--- src/rtl/slurm16_cpu_scoreboard.sv ---
// slurm16_cpu_scoreboard
// In-flight register/flag scoreboard for the slurm16 pipeline. Tracks DEPTH
// issued instructions in a shift register (s[1] youngest at index 0) and
// decides, in the same cycle as the decode inputs, whether the decode slot
// must stall and which stage each source operand should be forwarded from.

module slurm16_cpu_scoreboard #(
  parameter int BITS          = 16,
  parameter int REGISTER_BITS = 4,
  parameter int DEPTH         = 3,
  parameter int FORWARD       = 1,
  parameter int LOAD_LATENCY  = 2,
  localparam int SW           = $clog2(DEPTH + 1)
) (
  input  logic                     CLK,
  input  logic                     RST,
  input  logic                     issue_valid,
  input  logic [REGISTER_BITS-1:0] issue_dest,
  input  logic                     issue_modifies_flags,
  input  logic                     issue_is_load,
  input  logic [REGISTER_BITS-1:0] regA_sel,
  input  logic [REGISTER_BITS-1:0] regB_sel,
  input  logic                     uses_flags,
  input  logic                     hold_in,
  input  logic                     flush_in,
  output logic                     stall_out,
  output logic [DEPTH-1:0]         hazard_vec,
  output logic [SW-1:0]            fwdA_stage,
  output logic [SW-1:0]            fwdB_stage,
  output logic [SW-1:0]            occupancy
);

  // Reject parameter sets the shift/forward logic was not built for.
  if (BITS < 1 || REGISTER_BITS < 1 || DEPTH < 2 || DEPTH > 8 ||
      LOAD_LATENCY < 1 || LOAD_LATENCY > DEPTH) begin : g_param_check
    $error("slurm16_cpu_scoreboard: unsupported parameter set");
  end

  // Tracked entries, index k-1 holds stage s[k].
  logic [DEPTH-1:0]                    valid_q, valid_d;
  logic [DEPTH-1:0][REGISTER_BITS-1:0] dest_q, dest_d;
  logic [DEPTH-1:0]                    mod_flags_q, mod_flags_d;
  logic [DEPTH-1:0]                    is_load_q, is_load_d;
  logic [SW-1:0]                       occupancy_q, occupancy_d;

  // Per-stage match information.
  logic [DEPTH-1:0] match_a;
  logic [DEPTH-1:0] match_b;
  logic [DEPTH-1:0] flag_match;
  logic [DEPTH-1:0] ready_stage;

  // Youngest-match selection per operand.
  logic          found_a, found_b;
  logic          ready_a, ready_b;
  logic [SW-1:0] sel_a, sel_b;

  logic stall;
  logic insert_valid;

  // Compare both source operands and the flag use against every tracked stage.
  always_comb begin
    match_a     = '0;
    match_b     = '0;
    flag_match  = '0;
    ready_stage = '0;
    for (int k = 0; k < DEPTH; k++) begin
      match_a[k]     = valid_q[k] && (regA_sel != '0) && (regA_sel == dest_q[k]);
      match_b[k]     = valid_q[k] && (regB_sel != '0) && (regB_sel == dest_q[k]);
      flag_match[k]  = uses_flags && valid_q[k] && mod_flags_q[k];
      ready_stage[k] = (FORWARD != 0) && (!is_load_q[k] || ((k + 1) >= LOAD_LATENCY));
    end
  end

  // Pick the youngest producer per operand; walking oldest-to-youngest lets
  // the youngest match overwrite any older one.
  always_comb begin
    found_a = 1'b0;
    found_b = 1'b0;
    ready_a = 1'b0;
    ready_b = 1'b0;
    sel_a   = '0;
    sel_b   = '0;
    for (int k = DEPTH - 1; k >= 0; k--) begin
      if (match_a[k]) begin
        found_a = 1'b1;
        ready_a = ready_stage[k];
        sel_a   = SW'(k + 1);
      end
      if (match_b[k]) begin
        found_b = 1'b1;
        ready_b = ready_stage[k];
        sel_b   = SW'(k + 1);
      end
    end
  end

  // Stall/forward decision; flags are never forwarded so any flag match stalls.
  always_comb begin
    stall = issue_valid &&
            ((found_a && !ready_a) || (found_b && !ready_b) || (|flag_match));
    stall_out  = stall;
    hazard_vec = issue_valid ? (match_a | match_b | flag_match) : '0;
    fwdA_stage = (!stall && found_a && ready_a) ? sel_a : '0;
    fwdB_stage = (!stall && found_b && ready_b) ? sel_b : '0;
    occupancy  = occupancy_q;
  end

  // Next-state: flush beats hold, hold beats stall, stall inserts a bubble.
  always_comb begin
    insert_valid = issue_valid && !stall;
    valid_d      = valid_q;
    dest_d       = dest_q;
    mod_flags_d  = mod_flags_q;
    is_load_d    = is_load_q;
    occupancy_d  = occupancy_q;
    if (flush_in) begin
      valid_d     = '0;
      occupancy_d = '0;
    end else if (!hold_in) begin
      valid_d     = {valid_q[DEPTH-2:0], insert_valid};
      dest_d      = {dest_q[DEPTH-2:0], (insert_valid ? issue_dest : {REGISTER_BITS{1'b0}})};
      mod_flags_d = {mod_flags_q[DEPTH-2:0], (insert_valid && issue_modifies_flags)};
      is_load_d   = {is_load_q[DEPTH-2:0], (insert_valid && issue_is_load)};
      occupancy_d = occupancy_q + SW'(insert_valid) - SW'(valid_q[DEPTH-1]);
    end
  end

  // Entry and occupancy registers; reset empties the scoreboard immediately.
  always_ff @(posedge CLK or posedge RST) begin
    if (RST) begin
      valid_q     <= '0;
      dest_q      <= '0;
      mod_flags_q <= '0;
      is_load_q   <= '0;
      occupancy_q <= '0;
    end else begin
      valid_q     <= valid_d;
      dest_q      <= dest_d;
      mod_flags_q <= mod_flags_d;
      is_load_q   <= is_load_d;
      occupancy_q <= occupancy_d;
    end
  end

endmodule

--- config.mk ---
export PLATFORM = ihp-sg13g2
export DESIGN_NAME = slurm16_cpu_scoreboard
export DESIGN_NICKNAME = d
export VERILOG_FILES = /design/src/rtl/slurm16_cpu_scoreboard.sv
export SDC_FILE = /design/constraint.sdc
export NUM_CORES = 1
export LEC_CHECK = 0
export ABC_AREA = 1
export BUFFER_PORTS_ARGS = -buffer_cell sg13g2_buf_2
export CAP_MARGIN = 0
export CORE_ASPECT_RATIO = 1.25
export CORE_UTILIZATION = 28
export CTS_CLUSTER_SIZE = 7
export DETAILED_ROUTE_END_ITERATION = 10
export GPL_TIMING_DRIVEN = 0
export PLACE_DENSITY = 0.52
export SETUP_SLACK_MARGIN = 0.05
export SLEW_MARGIN = 20
export SYNTH_ARGS = -nofsm -noshare
export SYNTH_HDL_FRONTEND = slang
export SYNTH_SLANG_ARGS = --single-unit
--- constraint.sdc ---
create_clock -name CLK -period 3.33 [get_ports CLK]
set_input_delay 0.666 -clock CLK [delete_from_list [all_inputs] [get_ports CLK]]
set_output_delay 0.666 -clock CLK [all_outputs]
set_load 0.1 [all_outputs]
==> results by group, run 1 <==
STA
  – Max-slew violations: 0
  – Final Cycle Share: 74.89%
  – # setup viols final: 0
  – Final worst slack: 836.1 ps
  – Final Skew: 7.844 ps
  – Rel. slew slack: 86.10%
  – Worst slew pin tran: 348.6 ps
  – Final min period: 2494 ps
  – RSZ-0062 raised after global routing: false
  – Max-fanout violation count: 0
  – FMAX: 401.0 MHz
  – Hold Fails Final Rpt: 0
  – Setup total negative slack: 0 ps

Die
  – FP Rows: 28
  – Vert. Die Dim: 143.0 um
  – Die Wd: 121.4 um
  – # Taps: 0
  – Total die area: 17370 um2
  – I/O Pins: 30
  – Initial Util: 28.75%
  – Core area: 9094 um2

Run status
  – Status: completed

Route
  – Routed wl Metal3: 2348 um
  – Post-DR wirelength/cell: 24.50 um
  – Final WL: 6002 um
  – Initial DRC count: 88
  – Metal4 routed WL: 74 um
  – Via count: 1414
  – Vias per Instance: 5.771
  – DRC Markers: 0
  – Pre-antenna DRT Iters: 4
  – Routed Metal2 length: 3564 um
  – ANT nets after route: 0

Clock network
  – Clock H-tree levels: 2
  – Clock root buffer master: buf_4
  – Post-CTS sizing: 0
  – Post-CTS setup buffers: 0
  – Clock transition at path regs: 50 ps
  – Hold Buf Count CTS: 0
  – Total CTS buffers: 5
  – CTS tree: done
  – Clock Latency Late Sink: 190 ps
  – Clk sinks: 21
  – Clock buffer depth: 2

Layout
  – Area grow syn2layout: 14.85%
  – Diodes inserted: 0
  – Share of cells above drive strength 1: 22.45%
  – Layout Nets: 264
  – Post-route cell area: 3003 um2

Setup path
  – CP Cell Sequence: buf_2 -> xnor2_1 -> nand2_1 -> nor2_2 -> nand3_1 -> nor2b_2 -> nor2_1 -> a221oi_1 -> buf_2
  – Family with the most delay on the worst path: simple AND/OR/NAND/NOR gates
  – Slowest-stage cell, CP: buf_2
  – Startpoint types: primary input
  – Most common cell on crit path: buf_2
  – Max stage delay on crit path: 220 ps
  – CP endpoint kind: output port
  – Peak fanout along the critical path: 5
  – CP Class: primary input to output port
  – Bufs and invs on worst path: 2
  – Critical Path RT: 2660 ps
  – Crit path DAT: 1830 ps

Placed design
  – Dpl hpwl: 4959 um
  – IO Port Bufs: 29
  – Setup WS pre-CTS: 817.5 ps
  – DP Area: 2914 um2
  – RePlAce Congestion: 0.4820

Pwr
  – Pwr dens: 208.2 nW/um2
  – Leakage Power: 386.2 nW
  – Total Power Consumption: 0.6253 mW
  – Peak VDD IR: 1.740 mV

Synthesis
  – Synth top area cells: dfrbpq_1 (39%), nand2_1 (9.7%), o21ai_1 (7.3%)
  – Synth area leader: dfrbpq_1
  – Syn_nets: 223
  – Library cells used by synthesis: 27
  – Syn. warnings: 1
  – Main synth FF type: dfrbpq_1
  – Seq/Total Area, Yosys: 39.35%
  – Syn Inst Count: 203
  – Cell Area, Synth: 2615 um2
  – Share of the synthesized area in the top cell type: 39.35%
  – Mean post-synth cell area: 12.88 um2
  – Post-synthesis register bit count: 21

GRT
  – Initial antenna violation count: 0
  – Vias in the first global route: 1488
  – Total grt overflow: 0
  – Largest net degree at the start of global routing: 9
  – First-pass GRT wire length: 9540 um
  – GRT Overall Usage: 5.041%

Worst hold path
  – HP Class: flop to flop

Run
  – Number of max-cap violations: 0
[worst reg2reg max path: cells and delay by family, from the launching register on]
family | cells | stage delay [ps]
AO/OA/AOI/OAI | 1 | 40
buffers and inverters | 1 | 60
AND/OR/NAND/NOR | 8 | 870
flip-flops | 1 | 240
[synthesized netlist by cell type (3+ instances only)]
cell	n
nor2_1	22
nand2_2	3
o21ai_1	21
nor2_2	6
inv_4	4
inv_2	4
nand3_1	13
inv_1	27
nor4_1	3
nor3_1	3
dfrbpq_1	21
nand2_1	35
xnor2_1	6
a21oi_1	8
nand2b_1	4
nand4_1	3
a22oi_1	5
[area by class of cell]
| cell class | instances | area (um2) |
|---|---|---|
| Clock buffer | 5 | 72.58 |
| Multi-Input combinational cell | 145 | 1352 |
| Timing Repair Buffer | 34 | 299.4 |
| Inverter | 35 | 219.5 |
| Buffer | 2 | 14.52 |
| Sequential cell | 21 | 1029 |
| Clock inverter | 3 | 16.33 |
| Fill cell | 640 | 6091 |
[layer usage]
| metal | part of all wire [%] | track usage, % |
|---|---|---|
| Metal5 | 0.22 | 0 |
| Metal4 | 1.2 | 0 |
| Metal3 | 39 | 7.296 |
| Metal2 | 59 | 13.58 |
[sequential cells by signal, indices dropped and copies added (netlist names)]
register and count:
dest_q 12, occupancy 2, valid_q 3, mod_flags_q 3, is_load_q 1
[final timing paths]
path	start	to	slack, ps	cells after the start
hold reg to reg	mod_flags_q[0]$_DFFE_PP0P_	mod_flags_q[1]$_DFFE_PP0P_	300	2
min in group asynchronous	RST	valid_q[2]$_DFFE_PP0P_	700	2
setup reg to reg	dest_q[0]$_DFFE_PP0P_	mod_flags_q[0]$_DFFE_PP0P_	2000	10
hold / removal	mod_flags_q[0]$_DFFE_PP0P_	mod_flags_q[1]$_DFFE_PP0P_	300	2
max in group asynchronous	RST	valid_q[0]$_DFFE_PP0P_	2040	4
setup / recovery	regB_sel[3]	fwdA_stage[1]	840	9
[report_power, final]
part | switching [mW] | total (mW) | internal (mW)
sequential | 0.0191 | 0.399 | 0.380
clock | 0.0640 | 0.122 | 0.0582
combinational | 0.0646 | 0.104 | 0.0390
total | 0.148 | 0.625 | 0.477
[cells in the final DEF (no fill, tap or decap), types with 3 or more instances in the layout]
master,netlist,final
inv_2,4,4
nor4_1,3,3
a22oi_1,5,5
nand3_1,13,13
nand2b_1,4,4
inv_1,27,30
buf_2,0,29
buf_4,0,5
nand4_1,3,3
nor2_1,22,22
buf_1,2,7
o21ai_1,21,21
a21oi_1,8,8
xnor2_1,6,6
nand2_2,3,3
nor3_1,3,3
nand2_1,35,35
dfrbpq_1,21,21
inv_4,4,4
nor2_2,6,6
[logic make-up (layout without fill, tap and decap cells)]
family / after synthesis / count (layout) / share of synthesized area [%]
xor gates and xnor gates: 8 / 8 / 4.442
and+or+nand+nor: 99 / 99 / 32.62
muxes: 2 / 2 / 1.388
DFF: 21 / 21 / 39.35
AOI/OAI and AO/OA: 36 / 36 / 13.25
buffers and inverters: 37 / 79 / 8.953
[per-stage QoR]
stage / utilization (%) / instances / hold slack [ps]
after floorplan: - / 203 / 267.9
after global placement: 31.64 / 232 / 288.3
after detailed placement: 32.04 / 237 / 299.1
after CTS: 33.02 / 245 / 306.2
after global routing: 33.02 / 245 / 324.8
final: 33.02 / 245 / 304.8
(Power assumes the default switching activity.)
==> inputs of run 2 (changes only) <==
- clock period: 3.33 -> 2.4 ns (I/O delays scaled with it)
==> run 2 against run 1 <==
Effect of this change: final cell count unchanged; global-route usage down 0.083 points; sequential share of layout area decreased by 0.12 points; highest routed layer is now Metal4; clock power is 42% higher; sequential cell count unchanged; wire length is 0.62% lower; clock skew shrank 0.86 ps; non-clock buffer count did not move; die area is the same; sequential power increased by 39%; critical path depth stayed put; largest power group unchanged; first-iteration DRC count rose by 20%.
==> results by group, run 2 (same netlist as run 1, synthesis figures left out) <==
GRT
  – Vias in the first global route: 1451
  – First-pass GRT wire length: 9237 um
  – GRT Overall Usage: 4.958%
  – Total grt overflow: 0
  – Largest net degree at the start of global routing: 9
  – Initial antenna violation count: 0

STA
  – Final Cycle Share: 86.78%
  – Max-slew violations: 0
  – Max-fanout violation count: 0
  – Hold Fails Final Rpt: 0
  – Final worst slack: 317.2 ps
  – Worst slew pin tran: 324.7 ps
  – Setup total negative slack: 0 ps
  – FMAX: 480.1 MHz
  – # setup viols final: 0
  – Final min period: 2083 ps
  – RSZ-0062 raised after global routing: false
  – Rel. slew slack: 87.05%
  – Final Skew: 6.985 ps

Die
  – FP Rows: 28
  – # Taps: 0
  – Initial Util: 28.75%
  – Total die area: 17370 um2
  – Die Wd: 121.4 um
  – Vert. Die Dim: 143.0 um
  – Core area: 9094 um2
  – I/O Pins: 30

Layout
  – Largest Register: dest_q
  – Most frequent cells in the layout: nand2_1 (35), inv_1 (30), buf_2 (29)
  – Area grow syn2layout: 15.27%
  – Layout Nets: 264
  – Diodes inserted: 0
  – Share of cells above drive strength 1: 23.27%
  – Largest regs: dest_q: 12 flops, mod_flags_q: 3 flops, valid_q: 3 flops
  – Commonest non-fill, non-tap cell in the layout: nand2_1
  – Max FFs per register: 12

Placed design
  – RePlAce Congestion: 0.4896
  – Dpl hpwl: 4929 um
  – Setup WS pre-CTS: 311.7 ps
  – IO Port Bufs: 29

Worst hold path
  – HP Class: flop to flop
  – Worst hold stages: 2

Run status
  – Status: completed

Pwr
  – Pwr dens: 289.0 nW/um2
  – Peak VDD IR: 2.505 mV
  – Leakage Power: 383.6 nW

Clock network
  – Post-CTS sizing: 0
  – Clock H-tree levels: 2
  – Clk sinks: 21
  – Clock buffer depth: 2
  – Total CTS buffers: 5
  – Clock Latency Late Sink: 200 ps
  – CTS tree: done
  – Clock transition at path regs: 50 ps
  – Clock root buffer master: buf_4
  – Hold Buf Count CTS: 0
  – Post-CTS setup buffers: 0

Route
  – DRC Markers: 0
  – Final WL: 5965 um
  – Initial DRC count: 106
  – ANT nets after route: 0
  – Vias per Instance: 5.718
  – Via count: 1401
  – Post-DR wirelength/cell: 24.35 um
  – Pre-antenna DRT Iters: 4

Setup path
  – Startpoint types: primary input
  – CP endpoint kind: output port
  – Critical Path RT: 1920 ps
  – Crit path DAT: 1600 ps
  – Peak fanout along the critical path: 5
  – CP Class: primary input to output port
  – Worst Reg2Reg Path Length in Cells: 9

Run
  – Number of max-cap violations: 0
[run 2: metal layers]
layer   wire length, um  track usage, %  vias to the layer above
Metal2             3337           12.82                      600
Metal4              197          0.2711                        0
Metal5                0               0                        -
Metal1                -               -                      763
Metal3             2430           7.381                       38
[run 2: area by class of cell]
type	count	area, um2
flip-flops and latches	21	1029
inverters	35	219.5
clock inverters	3	16.33
plain buffers	2	14.52
repair buffers	34	299.4
multi-input cells	145	1363
fillers	657	6080
clock buffers	5	72.58
[run 2: through the flow]
stage	cell area (um2)	hold slack, ps	cells	utilization, %	power [mW]
global route	3014	324.2	245	33.14	0.9129
floorplan	2625	267.9	203	-	0.6526
detailed placement	2925	281.0	237	32.16	0.7055
CTS	3014	306.7	245	33.14	0.8772
finish	3014	298.6	245	33.14	0.8711
global placement	2889	287.3	232	31.76	0.7022
[run 2: final timing paths]
kind | slack, ps | end | start
max in group asynchronous | 1310 | valid_q[0]$_DFFE_PP0P_ | RST
worst min-delay path | 300 | mod_flags_q[1]$_DFFE_PP0P_ | mod_flags_q[0]$_DFFE_PP0P_
worst max-delay path | 320 | fwdA_stage[1] | regA_sel[1]
min in group asynchronous | 510 | valid_q[2]$_DFFE_PP0P_ | RST
worst max register to register | 1060 | mod_flags_q[0]$_DFFE_PP0P_ | dest_q[1]$_DFFE_PP0P_
worst min register to register | 300 | mod_flags_q[1]$_DFFE_PP0P_ | mod_flags_q[0]$_DFFE_PP0P_
[run 2: worst max-delay path: stages]
cell	delay [ps]
buf_2	90
inv_2	50
nor2_1	40
nor2_1	90
o21ai_1	60
nor4_1	220
inv_1	100
a221oi_1	200
buf_2	270
[run 2: where the power goes]
group | switching (mW) | total, mW | internal, mW
Sequential | 0.0268 | 0.554 | 0.527
Clock | 0.0914 | 0.173 | 0.0808
Combinational | 0.0901 | 0.144 | 0.0542
Total | 0.208 | 0.871 | 0.662
==> inputs of run 3 (changes only) <==
- PLACE_DENSITY: 0.52 -> 0.42
==> run 3 against run 2 <==
Effect of this change: combinational power barely moved; global-route usage rose by 0.24 points; worst setup slack improved by 18 ps; hold slack got worse by 2.4 ps; critical endpoint unchanged.
==> results by group, run 3 (same netlist as run 1, synthesis figures left out) <==
Clock network
  – Total CTS buffers: 5
  – Clock root buffer master: buf_4
  – Clock buffer depth: 2
  – Clk sinks: 21
  – Post-CTS sizing: 0
  – CTS tree: done
  – Clock transition at path regs: 50 ps
  – Clock Latency Late Sink: 200 ps
  – Post-CTS setup buffers: 0
  – Clock H-tree levels: 2
  – Hold Buf Count CTS: 0

Worst hold path
  – Worst hold stages: 2
  – HP Class: flop to flop

Setup path
  – Critical Path RT: 1920 ps
  – Max stage delay on crit path: 220 ps
  – Crit path DAT: 1590 ps
  – CP endpoint kind: output port
  – Family with the most delay on the worst path: simple AND/OR/NAND/NOR gates
  – CP Class: primary input to output port
  – Startpoint types: primary input
  – CP Cell Sequence: buf_2 -> xnor2_1 -> nand2_1 -> nor2_2 -> nand3_1 -> nor2b_2 -> nor2_2 -> a221oi_1 -> buf_2
  – Slowest-stage cell, CP: buf_2
  – Peak fanout along the critical path: 5
  – Bufs and invs on worst path: 2
  – WP depth: 9
  – Worst Reg2Reg Path Length in Cells: 8

Pwr
  – Leakage Power: 382.8 nW
  – Pwr dens: 290.1 nW/um2
  – Peak VDD IR: 2.171 mV

Die
  – Total die area: 17370 um2
  – Vert. Die Dim: 143.0 um
  – # Taps: 0
  – I/O Pins: 30
  – FP Rows: 28
  – Die Wd: 121.4 um
  – Core area: 9094 um2
  – Initial Util: 28.75%

Layout
  – Area grow syn2layout: 15.27%
  – Share of cells above drive strength 1: 23.27%
  – Most frequent cells in the layout: nand2_1 (35), inv_1 (30), buf_2 (29)
  – Post-route cell area: 3014 um2
  – # fillers: 649
  – Diodes inserted: 0
  – Layout Nets: 264
  – Largest regs: dest_q: 12 flops, mod_flags_q: 3 flops, valid_q: 3 flops
  – Commonest non-fill, non-tap cell in the layout: nand2_1
  – Largest Register: dest_q
  – Max FFs per register: 12
  – Core Util, Final: 33.14%

Route
  – Vias per Instance: 5.780
  – ANT nets after route: 0
  – DRC Markers: 0
  – Pre-antenna DRT Iters: 4
  – Final WL: 6202 um
  – Via count: 1416
  – Post-DR wirelength/cell: 25.31 um
  – Initial DRC count: 84

STA
  – Final min period: 2065 ps
  – Hold_ws: 296.2 ps
  – Rel. slew slack: 85.57%
  – Worst slew pin tran: 361.8 ps
  – Final Skew: 5.834 ps
  – RSZ-0062 raised after global routing: false
  – Max-fanout violation count: 0
  – Hold Fails Final Rpt: 0
  – # setup viols final: 0
  – Max-slew violations: 0
  – Final Cycle Share: 86.05%
  – FMAX: 484.2 MHz

GRT
  – GRT Overall Usage: 5.196%
  – Vias in the first global route: 1451
  – Initial antenna violation count: 0
  – Total grt overflow: 0
  – First-pass GRT wire length: 9669 um
  – Largest net degree at the start of global routing: 9

Run
  – Number of max-cap violations: 0

Placed design
  – IO Port Bufs: 29
  – Dpl hpwl: 5153 um
  – DP Area: 2925 um2
  – RePlAce Congestion: 0.4705

Run status
  – Status: completed
## run 3: cell counts in the layout (fill, tap and decap cells not counted)
Identical to the previous run, type by type.
## run 3: per-layer routing
layer   GRT usage (%)  wire (um)
Metal5              0          0
Metal4              0         90
Metal3          7.634       2559
Metal2          13.85       3552
## run 3: report_power, final
part | internal [mW] | total (mW) | switching (mW)
clock network | 0.0809 | 0.175 | 0.0940
logic | 0.0542 | 0.145 | 0.0906
registers | 0.527 | 0.554 | 0.0270
total | 0.662 | 0.874 | 0.212
## run 3: per-stage QoR
step	TNS [ps]	power, mW	cells	setup WS [ps]
floorplan	-1.638	0.6526	203	-0.8189
global placement	0	0.7067	232	298.6
detailed placement	0	0.7074	237	316.7
CTS	0	0.8809	245	316.5
global route	0	0.9152	245	168.4
finish	0	0.8742	245	334.8
## run 3: path summary, 6_finish.rpt
path,from,end,slack (ps)
setup / recovery,regB_sel[3],fwdA_stage[1],330
hold / removal,mod_flags_q[0]$_DFFE_PP0P_,mod_flags_q[1]$_DFFE_PP0P_,300
setup reg to reg,dest_q[3]$_DFFE_PP0P_,mod_flags_q[0]$_DFFE_PP0P_,1010
hold reg to reg,mod_flags_q[0]$_DFFE_PP0P_,mod_flags_q[1]$_DFFE_PP0P_,300
max in group asynchronous,RST,valid_q[0]$_DFFE_PP0P_,1320
min in group asynchronous,RST,valid_q[2]$_DFFE_PP0P_,500
## run 3: tightest hold or removal path: stages, from the launching register on
cell,delay (ps)
dfrbpq_1,180
nand2_1,40
o21ai_1,40
## run 3: final cells by class
| cell class | count | area, um2 | area share [%] |
|---|---|---|---|
| multi-input cells | 145 | 1363 | 45.21 |
| flip-flops and latches | 21 | 1029 | 34.14 |
| repair buffers | 34 | 299.4 | 9.934 |
| inverters | 35 | 219.5 | 7.285 |
| clock buffers | 5 | 72.58 | 2.408 |
| clock inverters | 3 | 16.33 | 0.5418 |
| plain buffers | 2 | 14.52 | 0.4816 |
